[src/rtl/sample_frame_pkg.sv]
// sample_frame_pkg: shared FSM states and sizing helpers for the sample frame streamer.
package sample_frame_pkg;

    typedef enum logic [1:0] {IDLE, SYNC, DATA, CSUM} state_e;

    localparam logic [7:0] DEF_SYNC_BYTE = 8'hA5;

    function automatic int bytes_per_ch(input int data_w);
        return (data_w + 7) / 8;
    endfunction

endpackage

[src/rtl/frame_fifo_mem.sv]
// frame_fifo_mem: simple dual-port frame storage, synchronous write, asynchronous read.
module frame_fifo_mem #(
    parameter int WIDTH = 48,
    parameter int DEPTH = 8,
    localparam int AW = $clog2(DEPTH)
) (
    input  logic             clk,
    input  logic             we_i,
    input  logic [AW-1:0]    waddr_i,
    input  logic [WIDTH-1:0] wdata_i,
    input  logic [AW-1:0]    raddr_i,
    output logic [WIDTH-1:0] rdata_o
);

    logic [WIDTH-1:0] mem_q [DEPTH];

    always_ff @(posedge clk)
        if (we_i) mem_q[waddr_i] <= wdata_i;

    assign rdata_o = mem_q[raddr_i];

endmodule

[src/rtl/sample_frame_streamer.sv]
// sample_frame_streamer: buffers multi-channel sample frames and streams each one
// as a SYNC / data bytes / XOR-checksum packet over a valid/ready byte port.
module sample_frame_streamer
    import sample_frame_pkg::*;
#(
    parameter int         N_CH      = 2,
    parameter int         DATA_W    = 24,
    parameter int         DEPTH     = 8,
    parameter int         OVF_MODE  = 0,
    parameter logic [7:0] SYNC_BYTE = DEF_SYNC_BYTE
) (
    input  logic                      clk,
    input  logic                      reset,
    input  logic                      in_valid,
    input  logic [N_CH*DATA_W-1:0]    in_data,
    input  logic                      stream_en,
    input  logic                      flush,
    output logic [7:0]                out_data,
    output logic                      out_valid,
    input  logic                      out_ready,
    output logic                      frame_active,
    output logic [$clog2(DEPTH):0]    level,
    output logic                      empty,
    output logic                      full,
    output logic [15:0]               drop_count
);

    localparam int AW  = $clog2(DEPTH);
    localparam int BPC = bytes_per_ch(DATA_W);
    localparam int NB  = N_CH * BPC;
    localparam int SW  = NB * 8;
    localparam int CW  = $clog2(NB + 1);

    state_e             state_q;
    logic [AW:0]        wr_ptr_q, rd_ptr_q, wr_ptr_d, rd_ptr_d;
    logic [15:0]        drop_q, drop_d;
    logic [SW-1:0]      shift_q, frame_bytes;
    logic [CW-1:0]      cnt_q;
    logic [7:0]         csum_q, out_data_q;
    logic               out_valid_q;
    logic [N_CH*DATA_W-1:0] rd_data;
    logic               pop, blocked, we, ovw;

    assign level        = wr_ptr_q - rd_ptr_q;
    assign empty        = level == '0;
    assign full         = level == (AW+1)'(DEPTH);
    assign pop          = state_q == IDLE && stream_en && !empty;
    assign blocked      = in_valid && !flush && full && !pop;
    assign ovw          = blocked && OVF_MODE == 1;
    assign we           = (in_valid && !flush && (!full || pop)) || ovw;
    assign wr_ptr_d     = flush ? '0 : wr_ptr_q + (AW+1)'(we);
    assign rd_ptr_d     = flush ? '0 : rd_ptr_q + (AW+1)'(pop || ovw);
    assign drop_d       = drop_q + 16'(blocked && drop_q != 16'hFFFF);
    assign out_data     = out_data_q;
    assign out_valid    = out_valid_q;
    assign frame_active = state_q != IDLE;

    frame_fifo_mem #(.WIDTH(N_CH*DATA_W), .DEPTH(DEPTH)) u_mem (
        .clk     (clk),
        .we_i    (we),
        .waddr_i (wr_ptr_q[AW-1:0]),
        .wdata_i (in_data),
        .raddr_i (rd_ptr_q[AW-1:0]),
        .rdata_o (rd_data)
    );

    // Channel 0 lands in the top bytes so a left shift emits ch0 MSB first.
    always_comb begin
        frame_bytes = '0;
        for (int c = 0; c < N_CH; c++)
            frame_bytes[SW-1-c*BPC*8 -: BPC*8] = (BPC*8)'(rd_data[c*DATA_W +: DATA_W]);
    end

    always_ff @(posedge clk or posedge reset) begin
        if (reset) begin
            state_q     <= IDLE;
            wr_ptr_q    <= '0;
            rd_ptr_q    <= '0;
            drop_q      <= '0;
            shift_q     <= '0;
            cnt_q       <= '0;
            csum_q      <= '0;
            out_data_q  <= '0;
            out_valid_q <= 1'b0;
        end else begin
            wr_ptr_q <= wr_ptr_d;
            rd_ptr_q <= rd_ptr_d;
            drop_q   <= drop_d;
            case (state_q)
                IDLE: if (pop) begin
                    shift_q     <= frame_bytes;
                    csum_q      <= '0;
                    cnt_q       <= '0;
                    out_data_q  <= SYNC_BYTE;
                    out_valid_q <= 1'b1;
                    state_q     <= SYNC;
                end
                SYNC: if (out_ready) begin
                    out_data_q <= shift_q[SW-1 -: 8];
                    shift_q    <= shift_q << 8;
                    state_q    <= DATA;
                end
                DATA: if (out_ready) begin
                    csum_q <= csum_q ^ out_data_q;
                    cnt_q  <= cnt_q + 1'b1;
                    if (cnt_q == CW'(NB - 1)) begin
                        out_data_q <= csum_q ^ out_data_q;
                        state_q    <= CSUM;
                    end else begin
                        out_data_q <= shift_q[SW-1 -: 8];
                        shift_q    <= shift_q << 8;
                    end
                end
                CSUM: if (out_ready) begin
                    out_data_q  <= '0;
                    out_valid_q <= 1'b0;
                    state_q     <= IDLE;
                end
            endcase
        end
    end

    assign drop_count = drop_q;

endmodule

[config.mk]
export PLATFORM = asap7
export DESIGN_NAME = sample_frame_streamer
export DESIGN_NICKNAME = d
export VERILOG_FILES = /design/src/rtl/sample_frame_pkg.sv /design/src/rtl/frame_fifo_mem.sv /design/src/rtl/sample_frame_streamer.sv
export SDC_FILE = /design/constraint.sdc
export NUM_CORES = 1
export LEC_CHECK = 0
export ABC_AREA = 1
export ABC_CLOCK_PERIOD_IN_PS = 351
export BUFFER_PORTS_ARGS = -buffer_cell BUFx2_ASAP7_75t_R
export CORE_ASPECT_RATIO = 0.8
export CORE_MARGIN = 2
export CORE_UTILIZATION = 50
export CORNER = TC
export DETAILED_ROUTE_END_ITERATION = 8
export PLACE_DENSITY = 0.69
export SLEW_MARGIN = 20
export SYNTH_ARGS = -nofsm -noshare
export SYNTH_HDL_FRONTEND = slang
export SYNTH_SLANG_ARGS = --single-unit
export TNS_END_PERCENT = 1
[constraint.sdc]
# times in ps, capacitances in fF
create_clock -name clk -period 351 [get_ports clk]
set_input_delay 52.65 -clock clk [delete_from_list [all_inputs] [get_ports clk]]
set_output_delay 52.65 -clock clk [all_outputs]
set_load 1 [all_outputs]
# Yosys cells after proc, flatten, opt, wreduce, memory -nomap -nowiden
# Memory sizes are Yosys's and may differ from the RTL's.
# Index checks and enable logic that the tools add are counted.
[op_classes]
n_addsub = 5
multipliers = 0
div = 0
n_lt_le_gt_ge = 0
eq_ne = 12
shift = 0
muxes = 30
bitwise_logic = 1
n_reduce_logical = 23
[op_table]
columns = ["op", "n"]
rows = [
  ["$mux W48", 4],
  ["$pmux W48 S3", 1],
  ["$mux W8", 7],
  ["$pmux W8 S4", 1],
  ["$add A16 B1 Y16", 1],
  ["$ne A16 B16 Y1 const B", 1],
  ["$pmux W8 S2", 1],
  ["$ne A2 B2 Y1 const B", 6],
  ["$mux W2", 5],
  ["$reduce_and A5 Y1", 2],
  ["$add A4 B1 Y4", 2],
  ["$mux W4", 2],
  ["$pmux W2 S4", 1],
  ["$xor A8 B8 Y8", 1],
  ["$logic_and A1 B1 Y1", 7],
  ["$mux W3", 2],
  ["$pmux W3 S2", 1],
  ["$reduce_and A3 Y1", 2],
  ["$reduce_bool A2 Y1", 3],
  ["$eq A2 B2 Y1 const B", 2],
  ["$eq A4 B4 Y1 const B", 1],
  ["$logic_not A1 Y1", 4],
  ["$logic_not A4 Y1", 1],
  ["$mux W1", 4],
  ["9 further kinds", 9],
]
[word_totals]
ff_bits = 94
latchBits = 0
ramBits = 384
romBits = 0
input_bits = 54
out_inout_bits = 32
elab_cells = 81
mem_count = 1
[mem_list]
columns = ["name", "words", "width", "read_ports", "rd_clocked_by_memory_dff", "write_ports", "line_no", "source"]
rows = [
  ["u_mem.mem_q", 8, 48, 1, 0, 1, "frame_fifo_mem.sv:15", "logic [WIDTH-1:0] mem_q [DEPTH];"],
]

# Logic depth before layout (Yosys ltp)
# Gate-level depths: netlist of run 1.
[depth]
depth_word = 8
depth_mapped = 15
mapped_depth_nobuf = 13

# Hierarchy
# From an unflattened synthesis of run 1, not the netlist that was laid out.
[hier_totals]
hier_cells = 2849
hier_area_um2 = 364.208
[modules_own_cells]
columns = ["mod", "n_inst", "cells_each", "area_per_inst_um2", "seq_area_each_um2"]
rows = [
  ["frame_fifo_mem", 1, 2286, 282.925, 111.974],
  ["sample_frame_streamer", 1, 563, 81.284, 35.634],
]

# Least setup slack after synthesis of run 1
# No wires, ideal clock.
[synth_path]
path_kind = "register to register"
start = "register rd_ptr_q[0]"
end = "register shift_q[1]"
setup_time_ps = 26.8
t_arrival_ps = 375.3
t_required_ps = 324.2
path_slack_ps = -51.1
path_stages_with_launch = 14
n_path_buf = 2
period_less_slack_ps = 402.1
cell_sequence = "DFFASRHQNx1 -> INVx2 -> NAND2x2 -> FAx1 -> XOR2x2 -> NOR2x2 -> INVx2 -> NOR2x2 -> NOR2x2 -> OAI21x1 -> NOR2x2 -> BUFx12f -> BUFx12f -> OAI21x1"
[synth_via]
elab_chain_cells = 6
word_cells_on_any_way = 9
cone_classes = "1 x add/sub; 1 x eq/ne; 2 x mux; 4 x reduce/logical; 1 x memory"
[synth_rtl]
columns = ["item", "line_no", "source"]
rows = [
  ["start: declaration", "sample_frame_streamer.sv:35", "logic [AW:0] wr_ptr_q, rd_ptr_q, wr_ptr_d, rd_ptr_d;"],
  ["start signal: assignment", "sample_frame_streamer.sv:87", "rd_ptr_q <= rd_ptr_d;"],
  ["$sub A4 B4 Y4", "sample_frame_streamer.sv:44", "assign level = wr_ptr_q - rd_ptr_q;"],
  ["net level[2]", "sample_frame_streamer.sv:22", "output logic [$clog2(DEPTH):0] level,"],
  ["$logic_not A4 Y1", "sample_frame_streamer.sv:45", "assign empty = level == '0;"],
  ["net empty", "sample_frame_streamer.sv:23", "output logic empty,"],
  ["$logic_not A1 Y1", "sample_frame_streamer.sv:47", "assign pop = state_q == IDLE && stream_en && !empty;"],
  ["$logic_and A1 B1 Y1", "sample_frame_streamer.sv:47", ""],
  ["$ne A2 B2 Y1 (no line)", "n/a", ""],
  ["$reduce_and A5 Y1 (no line)", "n/a", ""],
  ["end signal: assignment", "sample_frame_streamer.sv:91", "shift_q <= frame_bytes;"],
  ["end signal: assignment", "sample_frame_streamer.sv:100", "shift_q <= shift_q << 8;"],
  ["end signal: assignment", "sample_frame_streamer.sv:111", "shift_q <= shift_q << 8;"],
  ["end: declaration", "sample_frame_streamer.sv:37", "logic [SW-1:0] shift_q, frame_bytes;"],
]
# The timed path passes the listed nets, and every way through them passes these cells. The select of a mux whose other input is x is not followed.
# A chain may end at the register's enable or synchronous reset.

# Final worst setup path of run 1
[layout_path]
start = "register rd_ptr_q[0]"
end = "output empty"
[layout_via]
elab_chain_cells = 2
[layout_rtl]
columns = ["item", "line_no"]
rows = [
  ["$sub A4 B4 Y4", "sample_frame_streamer.sv:44"],
  ["$logic_not A4 Y1", "sample_frame_streamer.sv:45"],
  ["end: declaration", "sample_frame_streamer.sv:23"],
]
# No other way between the ends.

==> summary.txt, run 1 <==
Routing
  • Initial DRC Count: 624
  • Final WL: 8690 um
  • Vias: 26949
  • Drt via density: 7.80
  • M3 Wirelength: 4150 um
  • Drt pass-1 iters: 4
  • Residual DRC: 0
  • M4 wire length: 945 um
  • M2 Wirelength: around 3500 um
  • Post-DRT Antenna Nets: 0
  • DR WL/cell: 2.52 um

Finish
  • Layout area overhead: 7.59%
  • N_diodes: 0
  • Fin nets: between 3000 and 4000
  • Commonest cells after routing, fill and taps aside: DFFHQNx1 (384), INVx1 (337), AO21x1 (310)
  • Share of cells above drive strength 1: 21.5%
  • Most common cell after layout, fill and taps aside: DFFHQNx1
  • Post-Layout Inst Area: between 400 and 500 um2
  • Layout Cells excl Fill: 3456

Logic synthesis
  • Complex-gate fraction of the synthesized area: 23.8%
  • Ys Warns: 1
  • Post-synthesis sequential area ratio: 38.7%
  • Post-synthesis adder-cell area fraction: less than 1%
  • Mapped cell area: ~380 um2
  • Share of the synthesized area in the top cell type: 29.4%
  • Largest family of logic cells by synthesized area: simple AND/OR/NAND/NOR gates
  • Top cell type by total area after synthesis: DFFHQNx1
  • Post-synthesis xor/xnor area fraction: 1.01%
  • Synth unique cells: 37
  • Top area cells in the synthesized netlist: DFFHQNx1 (29%), DFFASRHQNx1 (9.4%), AOI21x1 (7.6%), AO21x1 (7.1%), NOR2x1 (6.2%)
  • Cells after Synth: slightly above 3000
  • Synthesized flop and latch total: 478
  • Average size of a mapped cell: 0.123 um2
  • Simple-gate share of the synthesized area: 26.4%

Floorplan
  • Starting density of the core: between 50 and 60%
  • Die Y-Extent: roughly 29 um
  • Std cell rows: 90
  • Num ports: 86
  • Die Area: 0.00100 mm2
  • Core Footprint: approximately 750 um2
  • Chip Width: 34.9 um

Global route
  • First-pass GRT wire length: 13300 um
  • Largest net degree at the start of global routing: 146
  • GRT overflow: 0
  • Number of global-route vias before repair: 24265
  • Gr usage total: 10.1%

Worst setup path
  • Critical-path maximum fanout: 2
  • Max incr delay on CP: 73 ps
  • Sequence of cells on the critical path: INVx5 > NAND2x2 > FAx1 > XOR2x2 > NOR2x2 > INVx3 > NOR2x2 > BUFx6f > BUFx6f
  • CP endpoint kind: output pin
  • WP data required: 298 ps
  • WS Path Type: reg -> out
  • CP top delay family: flip-flops
  • Critical Path Start Type: register
  • CP max stage cell: DFFASRHQNx1
  • WP data arrival: roughly 360 ps
  • Buf/Inv on CP: 4

Clocking
  • Root Buffer: BUFx8
  • CTS tree: done
  • Clock Path Buffers: 3
  • Worst-skew pair later-pin latency: 102 ps
  • H-tree levels: 1
  • Clock sinks: 478
  • Clock buffer count from CTS: 26
  • Clock slew at reported path FFs: 18 ps

Timing
  • RSZ-0062 raised after global routing: yes
  • Max_slew headroom: 24.8%
  • Tcrit/Tclk final: 119%
  • Worst-Margin Slew: between 200 and 250 ps
  • Hold Vio Cnt, Final: 0
  • # setup viols final: 477
  • Worst Slack Setup Final: -65.9 ps
  • Fmax: about 2.4 GHz
  • Min Tclk post-route: between 400 and 500 ps
  • Fin. max-slew vios: 0
  • Skew final: around 12 ps

Placed design
  • Gpl congestion: approximately 0.56
  • Pre-CTS setup slack: -49.0 ps
  • Area post-placement: 392 um2
  • Hpwl dp: approximately 5200 um
  • PortBufs: 85
  • Dpl cells: 3386

Run status
  • Failing checks: negative setup slack
  • Status: complete, but fails checks

Pwr
  • Power Total: 5.39 mW
  • Power per cell area: around 13000 mW/mm2
  • Worst VDD drop: 6260 uV
  • Pleak: 383 nW

Flow run
  • Max-Cap Viols: 0

Worst hold path
  • Worst hold path type: in -> reg
==> final timing paths <==
kind / from / cells past startpoint / slack [ps] / endpoint
max reg2reg: rd_ptr_q[0]$_DFF_PP0_ / 15 / -64 / shift_q[46]$_DFFE_PP0P_
min in group asynchronous: reset / 5 / 8 / shift_q[38]$_DFFE_PP0P_
max: rd_ptr_q[0]$_DFF_PP0_ / 9 / -66 / empty
min: in_data[32] / 4 / 6 / u_mem.mem_q[5][32]$_DFFE_PP_
min reg2reg: shift_q[1]$_DFFE_PP0P_ / 1 / 57 / shift_q[1]$_DFFE_PP0P_
max in group asynchronous: reset / 5 / 279 / out_data[6]$_DFFE_PP0P_
==> layout make-up <==
| class | instances | area (um2) |
|---|---|---|
| Clock buffer | 41 | 10.4 |
| Clock inverter | 7 | 0.569 |
| Fill cell | 3829 | 338 |
| Inverter | 350 | 15.7 |
| Multi-Input combinational cell | 2010 | 196 |
| Sequential cell | 478 | 148 |
| Tap cell | 226 | 6.59 |
| Tie cell | 94 | 4.11 |
| Timing Repair Buffer | 250 | 28.6 |
==> state kept, by name, indices dropped and copies added, names as in the netlist <==
signal	count
u_mem.mem_q	384
rd_ptr_q	4
drop_count	16
out_data	8
state_q	2
out_valid	1
cnt_q	3
wr_ptr_q	4
shift_q	48
csum_q	8
==> metrics by stage <==
stage | TNS, ps | utilization, % | hold WS (ps)
global placement | -14414 | 52.5 | 56.7
CTS | -18334 | 54.6 | 0.391
finish | -19066 | 54.8 | 5.78
global route | -25091 | 54.8 | 2.53
floorplan | -17553 | - | 47.3
detailed placement | -16995 | 52.5 | 57.2
==> kinds of logic (layout without fill, tap and decap cells) <==
family          after synthesis  after routing
compound gates              854            854
fa+ha+maj                     1              1
xor+xnor                     24             24
other cells                   1             94
flops                       478            478
simple gates               1131           1131
buf+inv                     617            648
==> report_power, final <==
| group | leakage [nW] | internal [mW] | total [mW] | switching (mW) |
|---|---|---|---|---|
| registers | 101 | 2.09 | 2.27 | 0.179 |
| logic | 265 | 0.850 | 1.92 | 1.07 |
| clock network | 16.6 | 0.624 | 1.20 | 0.578 |
| total | 383 | 3.56 | 5.39 | 1.82 |
==> metal layers <==
layer	global-route usage (%)	share of wire (%)	vias to the layer above
M1	-	-	10314
M2	25.8	40	14845
M3	20.2	48	1646
M4	1.68	11	142
M5	1.09	1.7	2
M6	0	0	0
M7	0	0	-
==> timing repair <==
item | in CTS | in global routing
endpoints found under the hold margin | 29 | 0
pin swaps | 8 | 40
endpoints found under the setup margin | 478 | 482
resized for setup | 59 | 19
gates cloned | 4 | 2
hold buffers | 9 | 0
setup buffers | 5 | 2
==> tightest hold or removal path, stage by stage <==
cell     delay (ps)
BUFx2            15
INVx1            22
OR3x1            23
NAND2x1           8
==> Yosys cell counts, drive strengths merged <==
library cell	n
XOR2	17
OAI22	1
AO221	80
OR3	200
NOR3	4
DFFASRHQN	94
AOI21	248
BUF	267
AND4	2
DFFHQN	384
OAI21	40
OA211	8
AO21	310
TIEHI	1
OA21	163
INV	350
AND2	7
AND3	247
OR2	160
NOR2	274
XNOR2	7
FA	1
NAND3	8
AOI22	4
NAND2	229
(Power assumes the default switching activity.)
==> inputs of run 2 (changes only) <==
--- a/config.mk
+++ b/config.mk
@@ -5,7 +5,6 @@
 export SDC_FILE = /design/constraint.sdc
 export NUM_CORES = 1
 export LEC_CHECK = 0
-export ABC_AREA = 1
 export ABC_CLOCK_PERIOD_IN_PS = 351
 export BUFFER_PORTS_ARGS = -buffer_cell BUFx2_ASAP7_75t_R
 export CORE_ASPECT_RATIO = 0.8
==> summary.txt, run 2 <==
Finish
  • Largest reg by FF count: u_mem.mem_q
  • Layout area overhead: 14.0%
  • Sequential cell area: 148 um2 (unchanged)
  • FILL cells: 3215 (-16%)
  • Most common cell after layout, fill and taps aside: AO21x1
  • Fin nets: 2799 (-14%)
  • Area of the multi-input gates: 157 um2 (-20%)
  • Share of cells above drive strength 1: 30.3% (+8.8 points)
  • N_diodes: 0 (unchanged)
  • Commonest cells after routing, fill and taps aside: AO21x1 (620), DFFHQNx1 (384), NOR2x1 (323)
  • Number of flip-flops in the largest register: 384 (unchanged)
  • Core Util, Final: 58.0% (+3.2 points)

Worst hold path
  • Worst hold path type: in -> reg
  • WHS Endpoint: u_mem.mem_q[0][37]$_DFFE_PP_
  • Hold_sp: in_data[37]
  • WHS Path Cells: 3 (-1)

Run status
  • Status: complete, but fails checks
  • Failing checks: negative setup slack

Timing
  • Hold Vio Cnt, Final: 0 (unchanged)
  • RSZ-0062 raised after global routing: yes
  • Max_slew headroom: 30.6% (+5.8 points)
  • Min Tclk post-route: 436 ps (+18.6 ps)
  • Worst Slack Setup Final: -84.5 ps (-18.6 ps)
  • Tcrit/Tclk final: 124% (+5.3 points)
  • Fmax: 2.30 GHz (-4.3%)
  • Fin. max-slew vios: 0 (unchanged)
  • Fin Hold WS: 3.74 ps (-2.03 ps)
  • # setup viols final: 482 (+1.0%)
  • Worst-Margin Slew: 222 ps (-18.6 ps)
  • Skew final: 12.0 ps (-0.0745 ps)

Global route
  • First-pass GRT wire length: 11500 um (-14%)
  • Largest net degree at the start of global routing: 149 (+2.1%)
  • Number of global-route vias before repair: 20753 (-14%)
  • Gr usage total: 10.2% (+0.096 points)
  • GRT overflow: 0 (unchanged)

Pwr
  • Power per cell area: 16500 mW/mm2 (+26%)
  • Pleak: 360 nW (-6.0%)
  • Worst VDD drop: 7300 uV (+17%)
  • Power Total: 6.10 mW (+13%)

Clocking
  • CTS tree: done
  • Worst-skew pair later-pin latency: 101 ps (about the same)
  • Clock sinks: 478 (unchanged)
  • Clock slew at reported path FFs: 18 ps (about the same)
  • Clock Path Buffers: 3 (unchanged)
  • Clock buffer count from CTS: 25 (-3.8%)
  • H-tree levels: 1 (unchanged)
  • Root Buffer: BUFx8

Logic synthesis
  • Post-synthesis async set-or-reset flop share: 19.7% (unchanged)
  • Ys Warns: 1 (unchanged)
  • Synthesized flop and latch total: 478 (unchanged)
  • Average size of a mapped cell: 0.132 um2 (+7.6%)
  • Top cell type by total area after synthesis: DFFHQNx1
  • Top FF cell, synth: DFFHQNx1
  • Synth unique cells: 41 (+11%)
  • Dominant cell by count in the synthesized netlist: AO21x1
  • Commonest cells in the netlist: AO21x1 (620), DFFHQNx1 (384), NOR2x1 (330), AND2x2 (135), INVx1 (128)
  • Cells after Synth: 2457 (-21%)
  • Share of the synthesized area in the top cell type: 34.5% (+5.1 points)
  • Post-synthesis sequential area ratio: 45.5% (+6.8 points)
  • Top area cells in the synthesized netlist: DFFHQNx1 (35%), AO21x1 (17%), DFFASRHQNx1 (11%), NOR2x1 (8.9%), OA211x2 (4.1%)
  • Mapped cell area: 324 um2 (-15%)

Floorplan
  • Num ports: 86 (unchanged)
  • Die Y-Extent: 26.8 um (-6.7%)
  • Chip Width: 32.5 um (-6.9%)
  • Starting density of the core: 50.9% (about the same)
  • Die Area: 869 um2 (-13%)
  • Core Footprint: 637 um2 (-15%)
  • Std cell rows: 83 (-7.8%)

Worst setup path
  • WS Path Type: reg -> reg
  • FF-to-FF End: u_mem.mem_q[5][8]$_DFFE_PP_
  • WP data arrival: 517 ps (+152 ps)
  • WP data required: 432 ps (+134 ps)
  • Critical-path maximum fanout: 12 (+10)
  • Critical Path Start Type: register
  • FF-to-FF setup slack: -85 ps (-21 ps)
  • CP endpoint kind: register
  • Worst reg2reg path depth: 13 (-2)
  • Reg2reg start: rd_ptr_q[0]$_DFF_PP0_

Routing
  • Post-DRT Antenna Nets: 0 (unchanged)
  • Final WL: 7730 um (-11%)
  • Vias: 23472 (-13%)
  • DR WL/cell: 2.60 um (+3.4%)
  • Initial DRC Count: 513 (-18%)
  • Drt pass-1 iters: 4 (unchanged)
  • Residual DRC: 0 (unchanged)
  • Drt via density: 7.90 (+1.3%)

Flow run
  • Max-Cap Viols: 0 (unchanged)

Placed design
  • Gpl congestion: 0.579 (+4.2%)
  • Hpwl dp: 4650 um (-11%)
  • PortBufs: 85 (unchanged)
==> run 2: what timing repair did <==
action	CTS	global route
gates cloned	11	10
resized for setup	98	48
setup buffers	21	6
hold buffers	86	5
hold endpoints to repair	421	8
pin swaps	36	61
setup endpoints to repair	481	482
==> run 2: worst max-delay path, cell delays in order, from the launching register on <==
cell and delay (ps):
DFFASRHQNx1 62, BUFx3 26, INVx4 11, NAND2x2 10, FAx1 28, XNOR2x1 33, XNOR2x1 14, OR3x2 39
OR4x2 59, BUFx6f 29, AND2x6 32, BUFx6f 30, NOR2x1 12, AO21x1 17
==> run 2: per-layer routing <==
layer  wire [um]  track usage, %
M2          3060            26.6
M3          3600            19.8
M4           929            1.74
M5           144            1.32
M6             0               0
M7             0               0
==> run 2: per-stage QoR <==
| step | instance area, um2 | std cells | worst slack [ps] | TNS, ps |
|---|---|---|---|---|
| CTS | 363 | 2949 | -78.1 | -30386 |
| global placement | 340 | 2785 | -80.5 | -29961 |
| detailed placement | 340 | 2785 | -79.9 | -30155 |
| global route | 369 | 2971 | -93.5 | -37226 |
| finish | 369 | 2971 | -84.5 | -33189 |
| floorplan | 329 | 2550 | -118 | -48341 |
==> run 2: how the worst max path moves through the flow <==
| stage | depth (start not counted) | slack [ps] | start | end |
|---|---|---|---|---|
| finish | 13 | -85 | rd_ptr_q[0]$_DFF_PP0_ | u_mem.mem_q[5][8]$_DFFE_PP_ |
| CTS | 9 | -78 | wr_ptr_q[0]$_DFF_PP0_ | empty |
| detailed placement | 12 | -80 | rd_ptr_q[0]$_DFF_PP0_ | u_mem.mem_q[2][11]$_DFFE_PP_ |
| global route | 10 | -93 | rd_ptr_q[0]$_DFF_PP0_ | empty |
| global placement | 12 | -80 | rd_ptr_q[0]$_DFF_PP0_ | u_mem.mem_q[2][16]$_DFFE_PP_ |
| floorplan | 13 | -118 | rd_ptr_q[0]$_DFF_PP0_ | drop_count[15]$_DFF_PP0_ |
==> run 2: cell families (layout without fill, tap and decap cells) <==
family,Yosys count,count (layout),synth area share (%)
XOR/XNOR,24,24,1.21
buffers and inverters,321,532,6.69
AND/OR/NAND/NOR,739,741,20.1
other,1,94,0.0135
flip-flops,478,478,45.5
adder cells (fa/ha/maj),1,1,0.0630
AO/OA/AOI/OAI,893,893,26.4
==> run 2: cell type report <==
class	count	share of cell area, %
multi-input cells	1659	42.4
clock buffers	37	2.49
flip-flops and latches	478	40.0
tie cells	94	1.11
clock inverters	9	0.229
inverters	130	1.59
well taps	208	1.64
repair buffers	356	10.5
==> run 2: power by group <==
part | switching (mW) | internal, mW | total, mW
combinational | 1.10 | 1.30 | 2.40
sequential | 0.295 | 2.28 | 2.57
clock | 0.570 | 0.555 | 1.13
